[src/rtl/pipe_stage_elastic.sv]
// Elastic multi-slot pipeline register with a valid/ready handshake, bubble collapse,
// synchronous flush that zeroes control, an occupancy count and a saturating flush-kill count.
module pipe_stage_elastic #(
  parameter int CTRL_W     = 5,
  parameter int DATA_W     = 105,
  parameter int DEPTH      = 1,
  parameter bit CLEAR_DATA = 1'b1,
  parameter int KILL_W     = 8,
  localparam int OCC_W     = $clog2(DEPTH + 1)
) (
  input  logic              clk,
  input  logic              rst_n,
  input  logic              in_valid,
  output logic              in_ready,
  input  logic [CTRL_W-1:0] in_ctrl,
  input  logic [DATA_W-1:0] in_data,
  input  logic              flush,
  output logic              out_valid,
  input  logic              out_ready,
  output logic [CTRL_W-1:0] out_ctrl,
  output logic [DATA_W-1:0] out_data,
  output logic [OCC_W-1:0]  occupancy,
  output logic [KILL_W-1:0] kill_cnt
);
  localparam int SUM_W = KILL_W + OCC_W + 1;
  localparam logic [SUM_W-1:0] KILL_MAX = SUM_W'({KILL_W{1'b1}});

  logic [DEPTH-1:0]  valid_q, valid_d;
  logic [CTRL_W-1:0] ctrl_q   [DEPTH];
  logic [CTRL_W-1:0] ctrl_d   [DEPTH];
  logic [DATA_W-1:0] data_q   [DEPTH];
  logic [DATA_W-1:0] data_d   [DEPTH];
  logic [CTRL_W-1:0] src_ctrl [DEPTH];
  logic [DATA_W-1:0] src_data [DEPTH];
  logic [DEPTH-1:0]  adv;
  logic [DEPTH-1:0]  load;
  logic              accept;
  logic [OCC_W-1:0]  occ_q, occ_d;
  logic [KILL_W-1:0] kill_q, kill_d;
  logic [SUM_W-1:0]  kill_sum;

  genvar gi;
  generate
    for (gi = 0; gi < DEPTH; gi++) begin : g_slot
      // A valid slot moves unless every slot ahead of it is full and the output is stalled.
      localparam logic [DEPTH-1:0] AT_OR_BEHIND = DEPTH'((1 << (gi + 1)) - 1);
      assign adv[gi] = valid_q[gi] & (out_ready | ~&(valid_q | AT_OR_BEHIND));

      if (gi == 0) begin : g_head
        assign load[gi]     = accept;
        assign src_ctrl[gi] = in_ctrl;
        assign src_data[gi] = in_data;
      end else begin : g_tail
        assign load[gi]     = adv[gi-1];
        assign src_ctrl[gi] = ctrl_q[gi-1];
        assign src_data[gi] = data_q[gi-1];
      end

      a_idle_ctrl_zero: assert property (@(posedge clk) disable iff (!rst_n)
                                         !valid_q[gi] |-> (ctrl_q[gi] == '0));
    end
  endgenerate

  assign in_ready = ~flush & (~valid_q[0] | adv[0]);
  assign accept   = in_valid & in_ready;

  always_comb begin
    for (int i = 0; i < DEPTH; i++) begin
      valid_d[i] = valid_q[i];
      ctrl_d[i]  = ctrl_q[i];
      data_d[i]  = data_q[i];
      if (flush || (adv[i] && !load[i])) begin
        valid_d[i] = 1'b0;
        ctrl_d[i]  = '0;
        if (CLEAR_DATA) data_d[i] = '0;
      end else if (load[i]) begin
        valid_d[i] = 1'b1;
        ctrl_d[i]  = src_ctrl[i];
        data_d[i]  = src_data[i];
      end
    end
  end

  always_comb begin
    occ_d = occ_q;
    if (flush) begin
      occ_d = '0;
    end else if (accept && !adv[DEPTH-1]) begin
      occ_d = occ_q + OCC_W'(1);
    end else if (!accept && adv[DEPTH-1]) begin
      occ_d = occ_q - OCC_W'(1);
    end
  end

  // Entries lost to a flush are the valid slots at the flush edge.
  always_comb begin
    kill_sum = SUM_W'(kill_q);
    for (int i = 0; i < DEPTH; i++) begin
      kill_sum = kill_sum + SUM_W'(valid_q[i]);
    end
    kill_d = kill_q;
    if (flush) begin
      kill_d = (kill_sum > KILL_MAX) ? KILL_MAX[KILL_W-1:0] : kill_sum[KILL_W-1:0];
    end
  end

  always_ff @(posedge clk or negedge rst_n) begin
    if (!rst_n) begin
      valid_q <= '0;
      occ_q   <= '0;
      kill_q  <= '0;
      for (int i = 0; i < DEPTH; i++) begin
        ctrl_q[i] <= '0;
        data_q[i] <= '0;
      end
    end else begin
      valid_q <= valid_d;
      occ_q   <= occ_d;
      kill_q  <= kill_d;
      for (int i = 0; i < DEPTH; i++) begin
        ctrl_q[i] <= ctrl_d[i];
        data_q[i] <= data_d[i];
      end
    end
  end

  assign out_valid = valid_q[DEPTH-1];
  assign out_ctrl  = ctrl_q[DEPTH-1];
  assign out_data  = data_q[DEPTH-1];
  assign occupancy = occ_q;
  assign kill_cnt  = kill_q;

endmodule

[config.mk]
export PLATFORM = asap7
export DESIGN_NAME = pipe_stage_elastic
export DESIGN_NICKNAME = d
export VERILOG_FILES = /design/src/rtl/pipe_stage_elastic.sv
export SDC_FILE = /design/constraint.sdc
export NUM_CORES = 1
export LEC_CHECK = 0
export ABC_AREA = 0
export BUFFER_PORTS_ARGS = -buffer_cell BUFx2_ASAP7_75t_R
export CAP_MARGIN = 20
export CORE_ASPECT_RATIO = 0.5
export CORE_MARGIN = 1.2
export CORE_UTILIZATION = 45
export CORNER = WC
export CTS_CLUSTER_DIAMETER = 10
export DETAILED_ROUTE_END_ITERATION = 12
export GPL_TIMING_DRIVEN = 0
export PLACE_DENSITY = 0.73
export SYNTH_ARGS = -nofsm -noshare
export SYNTH_HDL_FRONTEND = slang
export SYNTH_SLANG_ARGS = --single-unit
[constraint.sdc]
# times in ps, capacitances in fF
create_clock -name clk -period 850 [get_ports clk]
set_clock_uncertainty 20 [all_clocks]
set_input_delay 127.5 -clock clk [delete_from_list [all_inputs] [get_ports clk]]
set_output_delay 127.5 -clock clk [all_outputs]
set_load 5 [all_outputs]
======== Word level (Yosys, flattened, before mapping) ========
Index checks and enable logic that the tools add are counted.
word-level totals
  bits in registers ....................... 120
  bits of input ports ..................... 115
  output and inout bits ................... 121
  word-level logic and storage cells ...... 32
cells by class
  $add $sub $neg .......................... 3
  $lt $le $gt $ge ......................... 1
  muxes and demuxes ....................... 10
  bitwise logic cells ..................... 6
  reduce and logical (&&, ||, !) cells .... 7
operator list
  operator               count
  $mux W105              2
  $mux W5                2
  $add A8 B1 Y9          1
  $gt A9 B8 Y1 const B   1
  $mux W8                1
  $mux W1                5
  $and A1 B1 Y1          3
  $reduce_bool A3 Y1     1
  $logic_and A1 B1 Y1    2
  $logic_not A1 Y1       2
  $not A1 Y1             2
  $reduce_bool A2 Y1     1
  $add A1 B1 Y1 const B  1
  $logic_or A1 B1 Y1     1
  $or A1 B1 Y1           1
  $sub A1 B1 Y1 const B  1

======== Logic depth before layout (Yosys ltp) ========
Gate-level depths: netlist of run 1.
  depth after elaboration ................. 9
  depth in mapped cells ................... 6

======== Least setup slack after synthesis of run 1 ========
OpenSTA, ideal clock, no wires.
  kind .................................... register to output
  start ................................... register valid_q, in the netlist out_valid
  end ..................................... output in_ready
  arrival time ............................ 284.7 ps
  slack ................................... 417.8 ps
  stages on the path, launching flop included .. 5
  cell sequence ........................... DFFASRHQNx1 -> NOR2x1 -> NOR2x1 -> BUFx2 -> BUFx2
between the ends
  word-level cells in the longest chain between the ends .. 3
  elaborated cells between the ends (all ways) .. 4
ends and longest elaborated chain
  what                                                RTL line  RTL
  from (decl)                                         28        logic [DEPTH-1:0] valid_q, valid_d;
  from (signal assigned)                              117       valid_q <= valid_d;
  $and A1 B1 Y1 / $not A1 Y1 (equally long branches)  47, 64
  $or A1 B1 Y1 *                                      64        assign in_ready = ~flush & (~valid_q[0] | adv[0]);
  $and A1 B1 Y1 *                                     64
  to (decl)                                           14        output logic in_ready,
Mark *: on every way between the ends. The rest lies on a longest branch, timed or not.

======== Worst setup path in the final report of run 1 ========
Same ends and word-level chain as after synthesis.

==> results of run 1 <==
[logic make-up (layout without fill, tap and decap cells)]
logic type	Yosys count	count (layout)	synth area share [%]
buf+inv	269	538	21.1
compound gates	123	123	18.1
flops	120	120	58.0
simple gates	21	21	2.53
other cells	1	120	0.0558
xor+xnor	1	1	0.205
[layer usage]
metal | track usage, % | part of all wire [%] | vias to the layer above
M7 | 0 | 0 | -
M6 | 0 | 0 | 0
M5 | 5.51 | 10 | 0
M4 | 3.40 | 8.8 | 199
M3 | 19.3 | 49 | 445
M2 | 18.2 | 32 | 3318
M1 | - | - | 2336
[path summary, 6_finish.rpt]
kind,startpoint,end,slack (ps),depth (start not counted)
setup / recovery,out_valid,in_ready,207,5
max in group asynchronous,rst_n,out_data[68],603,4
hold reg to reg,kill_cnt[7],kill_cnt[7],78,1
hold / removal,rst_n,out_data[19],17,2
min in group clk,out_ready,out_valid,38,3
setup reg to reg,out_valid,out_data[3],401,6
[stage by stage]
stage / utilization (%) / hold slack (ps) / instance area [sq um] / std cells / setup slack [ps]
after floorplan: - / 70.1 / 83.6 / 654 / 418
after global placement: 60.2 / 76.5 / 103 / 957 / 318
after detailed placement: 60.8 / 77.9 / 104 / 959 / 316
after CTS: 63.9 / 14.8 / 109 / 991 / 199
after global routing: 63.9 / 11.6 / 109 / 991 / 182
final: 63.9 / 16.6 / 109 / 991 / 207
[report_power, final]
group          switching (mW)  total [mW]  internal (mW)
clock network          0.0525       0.148         0.0951
registers             0.00606       0.109          0.102
logic                  0.0494      0.0867         0.0365
[cells in the final DEF (no fill, tap or decap), drive strengths merged]
cell and instances:
NOR2 6, TIEHI 120, OR2 1, INV 127, AND2 2, AO32 110, OR3 3, OR4 2
AO22 1, AND3 1, OAI21 1, NAND2 4, XNOR2 1, BUF 411, DFFASRHQN 120, OA21 5
OA211 1, OR5 2, AO21 4, AOI21 1
[cell usage after synthesis]
cell type / n
NAND2x1: 4
OR5x1: 2
OR4x1: 2
OA211x2: 1
BUFx3: 30
INVx1: 122
NOR2x1: 6
XNOR2x2: 1
AO22x1: 1
AO21x1: 4
AND3x1: 1
BUFx2: 115
TIEHIx1: 1
OR2x2: 1
AO32x1: 110
OA21x2: 5
INVx2: 1
AND2x2: 1
AOI21x1: 1
AND2x4: 1
OR3x1: 3
BUFx6f: 1
DFFASRHQNx1: 120
OAI21x1: 1
[registers in the layout (all words and copies together) (netlist names)]
name       flops
out_data     105
kill_cnt       8
out_ctrl       5
occupancy      1
out_valid      1
[critical path, cell delays in order, from the launching register on]
cell and delay [ps]:
DFFASRHQNx1 124, NOR2x1 44, NOR2x1 31, BUFx2 61, BUFx2 60, BUFx2 52
[cell type report]
type                       count  share of cell area (%)
sequential                   120                    41.7
buffer                       146                    10.2
multi-input combinational    145                    15.0
clock inverter                 4                   0.308
clock buffer                  27                    4.59
tie                          120                    4.81
timing repair buffer         238                    16.6
tap                           68                    1.82
inverter                     123                    4.95
==> run_results.csv, run 1 <==
group,metric,value,unit
worst_setup_path,path_max_fanout,10,
power_and_ir_drop,ir_worst_vdd,1.38,mV
cts,numClockSinks,120,
grt,grt_max_degree,50,
worst_setup_path,critPathRequiredTime,703,ps
logic_synthesis,synth.avg_cell_area,0.147,sq um
detailed_routing,drtPass1Iterations,4,
logic_synthesis,synth_top_area_share,58.0,%
timing,min_period,643,ps
run_status,status,"finished, final reports clean",
die,core_area,171,sq um
cells_and_area,seq_area,45.5,sq um
die,die_y,11.7,microns
logic_synthesis,seq_area_frac_synth,58.0,%
grt,grt_pass1_wl,2.95,mm
logic_synthesis,syn-cell-area,78.4,sq um
logic_synthesis,yosys_warnings,1,
cells_and_area,syn_to_final_growth,39.1,%
detailed_routing,wl_m4,168,microns
detailed_routing,drt-vias-per-instance,6.36,
power_and_ir_drop,power_leakage,1170,nW
cts,clkTransAtPathRegs,21,ps
logic_synthesis,ys_ff_latch,120,
die,die_area,247,sq um
timing,worst-slew-pin-transition,102,ps
detailed_routing,wl_per_cell,1.93,microns
logic_synthesis,netlist_top_cells_area,"DFFASRHQNx1, AO32x1, BUFx2",
worst_setup_path,critPathKind,"reg -> out",
cts,cts_inserted_buffers,17,
cts,cts.hold.buffers_added,1,
cts,ctsResizeCount,0,
run,cap_violations,0,
die,core.rowCount,34,
detailed_routing,postRouteWirelength,1.92,mm
worst_setup_path,start_kind,"flip-flop",
cts,h-tree-depth,4,
worst_setup_path,crit_arrival,496,ps
die,die_width,21.1,microns
grt,grt_pass1_vias,6007,
die,initial_core_util,46.0,%
cts,cts_buffer_depth,2,
cts,insertion_delay,121,ps
timing,drv_slew,0,
cells_and_area,antenna_cells,0,
grt,grt-ovfl-total,0,
timing,rsz0062_at_grt,"false",
logic_synthesis,syn_inst,535,
cells_and_area,final_nets,1026,
power_and_ir_drop,power_density,3140,mW/mm^2
timing,hold_violations,0,
cts,cts_setup_buffers,0,
worst_hold_path,hold_path.class,"in -> async",
cells_and_area,multiInputGateArea,16.3,sq um
detailed_routing,route.m3.wl,930,microns
detailed_routing,ant_nets,0,
power_and_ir_drop,power,0.343,mW
placement,gp_congestion,0.571,
detailed_routing,drt_iter0_markers,169,
detailed_routing,wl_m2,619,microns
logic_synthesis,synth_area_leader_cell,"DFFASRHQNx1",
timing,setup_violations,0,
cells_and_area,drive_gt1_share,46.2,%
die,ioPinCount,236,
cts,cts_tree,"done",
detailed_routing,vias,6298,
cells_and_area,nFillCells,946,
timing,max_clock_freq,1.55,GHz
worst_setup_path,endpoint_kind,"output port",
placement,portBuffers,235,
cts,root_buffer,"BUFx4",
timing,worst_slew_margin_rel,68.3,%
placement,place_hpwl,1.46,mm
logic_synthesis,yosysUniqueCellTypes,24,
detailed_routing,drc,0,
timing,setup_tns,0,ps
grt,grt.total_usage,9.41,%
timing,finalCritPeriodShare,75.7,%
Note: power is estimated with default switching activity, not from simulation.
==> run 2: changes to the inputs <==
Clock period 850 ps to 630 ps, I/O delays scaled along.
==> run 2 against run 1 <==
Effect of this change: flip-flop and latch count unchanged; cell area increased by 0.27%; die area did not move; combinational power up 35%; first-iteration DRC count is 14% higher; worst hold slack worse by 11 ps; routed wire length decreased by 0.10%; critical endpoint unchanged.
==> run_results.csv, run 2 (synthesis gave the netlist of run 1 again) <==
group,metric,value,unit
cts,numClockSinks,120,
worst_setup_path,path_max_fanout,10,
power_and_ir_drop,power.share.switching,31.5,%
worst_setup_path,crit_family,"buffers and inverters",
cts,h-tree-depth,4,
die,die_area,247,sq um
die,die_width,21.1,microns
cells_and_area,syn_to_final_growth,39.5,%
timing,max_clock_freq,1.73,GHz
cts,cts_tree,"done",
timing,holdWs,5.17,ps
worst_setup_path,rrSetupSlack,191,ps
placement,portBuffers,235,
worst_hold_path,hold_path.class,"in -> reg",
cts,root_buffer,"BUFx4",
cts,cts_inserted_buffers,17,
power_and_ir_drop,combPwrFrac,25.3,%
detailed_routing,vias,6351,
timing,drv_slew,0,
cells_and_area,nFillCells,944,
timing,finalCritPeriodShare,91.6,%
worst_setup_path,start_kind,"flip-flop",
worst_setup_path,path_buf_inv,3,
worst_setup_path,r2r-start,"out_valid",
die,core.rowCount,34,
placement,placed_cells,959,
cells_and_area,largest_reg_flops,105,
worst_setup_path,endpoint_kind,"output port",
cts,clkTransAtPathRegs,20,ps
worst_setup_path,critPathKind,"reg -> out",
power_and_ir_drop,p_seq_share,31.6,%
power_and_ir_drop,power_leakage,1170,nW
worst_setup_path,crit_path_start,"out_valid",
worst_setup_path,critPathRequiredTime,516,ps
worst_setup_path,crit_arrival,463,ps
cts,cts_buffer_depth,2,
timing,setup_violations,0,
timing,worst_slew_margin_rel,47.9,%
timing,min_period,577,ps
placement,gp_congestion,0.571,
detailed_routing,drt-vias-per-instance,6.38,
grt,grt_max_degree,50,
worst_setup_path,crit_top_cell,"BUFx2",
detailed_routing,wl_m2,608,microns
worst_setup_path,slowest_delay,102,ps
placement,place_hpwl,1.46,mm
die,initial_core_util,46.0,%
detailed_routing,drc,0,
grt,grt.total_usage,9.41,%
power_and_ir_drop,clock_power_share,43.0,%
detailed_routing,drtPass1Iterations,4,
timing,rsz0062_at_grt,"false",
cts,insertion_delay,121,ps
cells_and_area,seq_area,45.5,sq um
run_status,status,"finished, final reports clean",
cells_and_area,multiInputGateArea,16.3,sq um
timing,worst-slew-pin-transition,167,ps
cells_and_area,antenna_cells,0,
detailed_routing,wl_m4,176,microns
grt,grt_pass1_vias,6011,
detailed_routing,wl_per_cell,1.92,microns
power_and_ir_drop,ir_worst_vdd,1.86,mV
cells_and_area,instances_no_fill,995,
grt,grt_pass1_wl,2.95,mm
detailed_routing,route.m3.wl,933,microns
die,core_area,171,sq um
detailed_routing,drt_iter0_markers,192,
power_and_ir_drop,power_density,4230,mW/mm^2
timing,setup_tns,0,ps
die,die_y,11.7,microns
power_and_ir_drop,p_sw,0.145,mW
worst_setup_path,crit_slowest_cell,"DFFASRHQNx1",
cells_and_area,final_cell_mix,"BUFx2, INVx1, DFFASRHQNx1, TIEHIx1, AO32x1",
cells_and_area,final_common_cell,"BUFx2",
detailed_routing,ant_nets,0,
detailed_routing,postRouteWirelength,1.91,mm
grt,grt-ovfl-total,0,
power_and_ir_drop,intPower,0.316,mW
cells_and_area,drive_gt1_share,46.4,%
timing,hold_violations,0,
worst_setup_path,crit_chain,"NOR2x1 > NOR2x1 > BUFx2 > BUFx2 > BUFx2",
run,cap_violations,0,
cells_and_area,final_nets,1030,
worst_hold_path,hold_start,"out_ready",
die,ioPinCount,236,
-- run 2: cell count changes in the layout (fill, tap and decap cells not counted) --
cell   delta
BUFx2     +4
-- run 2: area by class of cell --
class	count	share of cell area, %
well taps	68	1.81
plain buffers	146	10.2
repair buffers	242	16.8
tie cells	120	4.80
multi-input cells	145	14.9
clock buffers	27	4.57
inverters	123	4.93
clock inverters	4	0.307
flip-flops and latches	120	41.6
-- run 2: power groups by stage --
stage	Sequential [mW]	Clock, mW	Combinational [mW]
2_1_floorplan	0.148	0	0.0794
3_3_place_gp	0.149	0	0.114
3_5_place_dp	0.149	0	0.117
4_1_cts	0.146	0.201	0.117
5_1_grt	0.147	0.207	0.123
6_report	0.146	0.199	0.117
-- run 2: repair_timing --
item                       CTS  global route
hold endpoints to repair    26             1
setup buffers                0             2
gates resized for setup      0             0
hold buffers                 2             1
setup endpoints to repair    0             1
-- run 2: worst min-delay path, delay by kind of cell --
| family | cells | cell delay (ps) |
|---|---|---|
| AO/OA/AOI/OAI | 1 | 36 |
| buffers and inverters | 1 | 23 |
| AND/OR/NAND/NOR | 1 | 16 |
-- run 2: routing by layer --
metal / global-route usage (%) / vias to the layer above / share of wire, %
M7: 0 / - / 0
M6: 0 / 0 / 0
M5: 5.51 / 0 / 10
M4: 3.40 / 200 / 9.2
M3: 19.3 / 473 / 49
M2: 18.2 / 3334 / 32
M1: - / 2344 / -
-- run 2: per-stage QoR --
| step | setup WS, ps | cell area [sq um] | utilization [%] | total power, mW |
|---|---|---|---|---|
| finish | 52.8 | 109 | 64.1 | 0.462 |
| detailed placement | 141 | 104 | 60.8 | 0.265 |
| global placement | 143 | 103 | 60.2 | 0.263 |
| CTS | 12.3 | 109 | 64.0 | 0.464 |
| global route | 31.4 | 109 | 64.1 | 0.477 |
| floorplan | 223 | 83.6 | - | 0.227 |
-- run 2: worst paths after layout --
path | end | cells after the start
max in group asynchronous | out_data[68] | 5
min in group asynchronous | out_data[26] | 4
worst max register to register | out_data[94] | 7
worst min register to register | kill_cnt[7] | 1
worst max-delay path | in_ready | 5
worst min-delay path | out_valid | 3
==> run 3: changes to the inputs <==
Settings changed: CORE_UTILIZATION 45 to 50, PLACE_DENSITY 0.73 to 0.8.
==> run 3 against run 2 <==
Effect of this change: clock-buffer cell count decreased by 7; worst hold slack lost 0.059 ps; die area is 8.4% lower; maximum frequency is 0.83% lower; critical path type unchanged; critical endpoint unchanged; largest cell class unchanged.
==> run_results.csv, run 3 (synthesis gave the netlist of run 1 again) <==
group,metric,value,unit
run_status,status,"finished, final reports clean",
power_and_ir_drop,clock_power_share,41.4,%
power_and_ir_drop,p_sw,0.154,mW
timing,max_clock_freq,1.72,GHz
worst_setup_path,endpoint_kind,"output port",
placement,place_hpwl,1.44,mm
cells_and_area,drive_gt1_share,46.4,%
grt,grt-ovfl-total,0,
worst_setup_path,crit_arrival,468,ps
grt,grt.total_usage,9.97,%
grt,grt_pass1_wl,2.88,mm
run,cap_violations,0,
timing,worst_slew_margin_rel,23.2,%
timing,rsz0062_at_grt,"false",
detailed_routing,drc,0,
power_and_ir_drop,power.share.switching,34.4,%
worst_setup_path,start_kind,"flip-flop",
placement,gp_congestion,0.544,
worst_setup_path,critPathRequiredTime,516,ps
die,die_width,20.1,microns
cts,cts_inserted_buffers,17,
placement,placed_cells,955,
cts,cts_buffer_depth,2,
worst_setup_path,r2r_cells,7,
cells_and_area,largest_reg_flops,105,
cts,numClockSinks,120,
placement,portBuffers,235,
cells_and_area,nFillCells,799,
cells_and_area,final_nets,1030,
die,core.rowCount,32,
timing,hold_violations,0,
cells_and_area,final_common_cell,"BUFx2",
cts,clkTransAtPathRegs,22,ps
power_and_ir_drop,p_seq_share,32.6,%
cts,root_buffer,"BUFx4",
timing,drv_slew,0,
grt,grt_pass1_vias,5876,
cts,h-tree-depth,4,
cts,ctsResizeCount,0,
detailed_routing,wl_per_cell,1.89,microns
die,initial_core_util,51.4,%
worst_setup_path,critPathKind,"reg -> out",
power_and_ir_drop,combPwrFrac,26.1,%
power_and_ir_drop,ir_worst_vdd,2.06,mV
timing,worst-slew-pin-transition,246,ps
die,die_area,226,sq um
cts,cts_tree,"done",
grt,grt_max_degree,45,
worst_setup_path,path_max_fanout,10,
worst_setup_path,r2r-start,"out_valid",
timing,setup_tns,0,ps
worst_setup_path,crit_path_start,"out_valid",
worst_hold_path,hold_path.class,"in -> reg",
detailed_routing,ant_nets,0,
worst_setup_path,rrSetupSlack,190,ps
detailed_routing,postRouteWirelength,1.87,mm
power_and_ir_drop,power_leakage,1160,nW
detailed_routing,drt_iter0_markers,186,
detailed_routing,vias,6389,
cells_and_area,syn_to_final_growth,38.9,%
power_and_ir_drop,power_density,4120,mW/mm^2
cts,insertion_delay,120,ps
power_and_ir_drop,intPower,0.293,mW
cells_and_area,instances_no_fill,992,
timing,finalCritPeriodShare,92.4,%
cells_and_area,final_cell_mix,"BUFx2, INVx1, DFFASRHQNx1, TIEHIx1, AO32x1",
die,die_y,11.3,microns
detailed_routing,drtPass1Iterations,4,
detailed_routing,drt-vias-per-instance,6.44,
timing,setup_violations,0,
worst_setup_path,r2r-end,"out_data[7]",
power_and_ir_drop,power,0.449,mW
timing,min_period,582,ps
worst_setup_path,endpoint,"in_ready",
cells_and_area,antenna_cells,0,
die,core_area,153,sq um
die,ioPinCount,236,
-- run 3: through the flow --
| step | instance area, sq um | worst slack (ps) | util, % | hold WS (ps) |
|---|---|---|---|---|
| after detailed placement | 103 | 147 | 67.8 | 76.5 |
| after CTS | 109 | 14.8 | 71.2 | 2.26 |
| final | 109 | 47.9 | 71.4 | 5.11 |
| after global routing | 109 | 28.3 | 71.4 | 2.30 |
| after floorplan | 83.6 | 223 | - | 46.3 |
| after global placement | 103 | 144 | 67.2 | 76.6 |
-- run 3: worst min-delay path by stage --
| stage | from | endpoint | slack, ps | cells past startpoint |
|---|---|---|---|---|
| after floorplan | rst_n | kill_cnt[0] | 46 | 0 |
| after global placement | kill_cnt[7] | kill_cnt[7] | 77 | 1 |
| after detailed placement | kill_cnt[7] | kill_cnt[7] | 76 | 1 |
| after CTS | flush | out_valid | 2 | 3 |
| after global routing | flush | occupancy | 2 | 3 |
| final | flush | out_valid | 5 | 3 |
-- run 3: worst max-delay path: stages (launching register included) --
cell,delay (ps)
DFFASRHQNx1,104
NOR2x1,36
NOR2x1,29
BUFx2,64
BUFx2,61
BUFx2,52
-- run 3: what timing repair did --
action / CTS / global route
setup endpoints to repair: 0 / 1
hold buffers: 2 / 1
hold endpoints to repair: 36 / 2
setup buffers: 0 / 2
-- run 3: metal layers --
| metal | up-vias | track usage [%] | wire (microns) |
|---|---|---|---|
| M7 | - | 0 | 0 |
| M6 | 0 | 0 | 0 |
| M5 | 0 | 6.08 | 193 |
| M4 | 191 | 2.84 | 166 |
| M3 | 540 | 19.9 | 904 |
| M2 | 3313 | 20.5 | 609 |
| M1 | 2345 | - | - |
-- run 3: cell type report --
cell class | count | area, sq um | area share [%]
Sequential cell | 120 | 45.5 | 41.8
Timing Repair Buffer | 242 | 18.3 | 16.8
Multi-Input combinational cell | 145 | 16.3 | 15.0
Buffer | 146 | 11.2 | 10.2
Inverter | 123 | 5.39 | 4.95
Tie cell | 120 | 5.25 | 4.82
Clock buffer | 20 | 3.82 | 3.51
Tap cell | 64 | 1.87 | 1.71
Clock inverter | 12 | 1.33 | 1.22
-- run 3: power groups by stage --
stage,sequential [mW],combinational [mW],clock (mW)
3_5_place_dp,0.149,0.116,0
5_1_grt,0.147,0.122,0.194
2_1_floorplan,0.148,0.0794,0
3_3_place_gp,0.149,0.114,0
6_report,0.146,0.117,0.186
4_1_cts,0.146,0.117,0.187
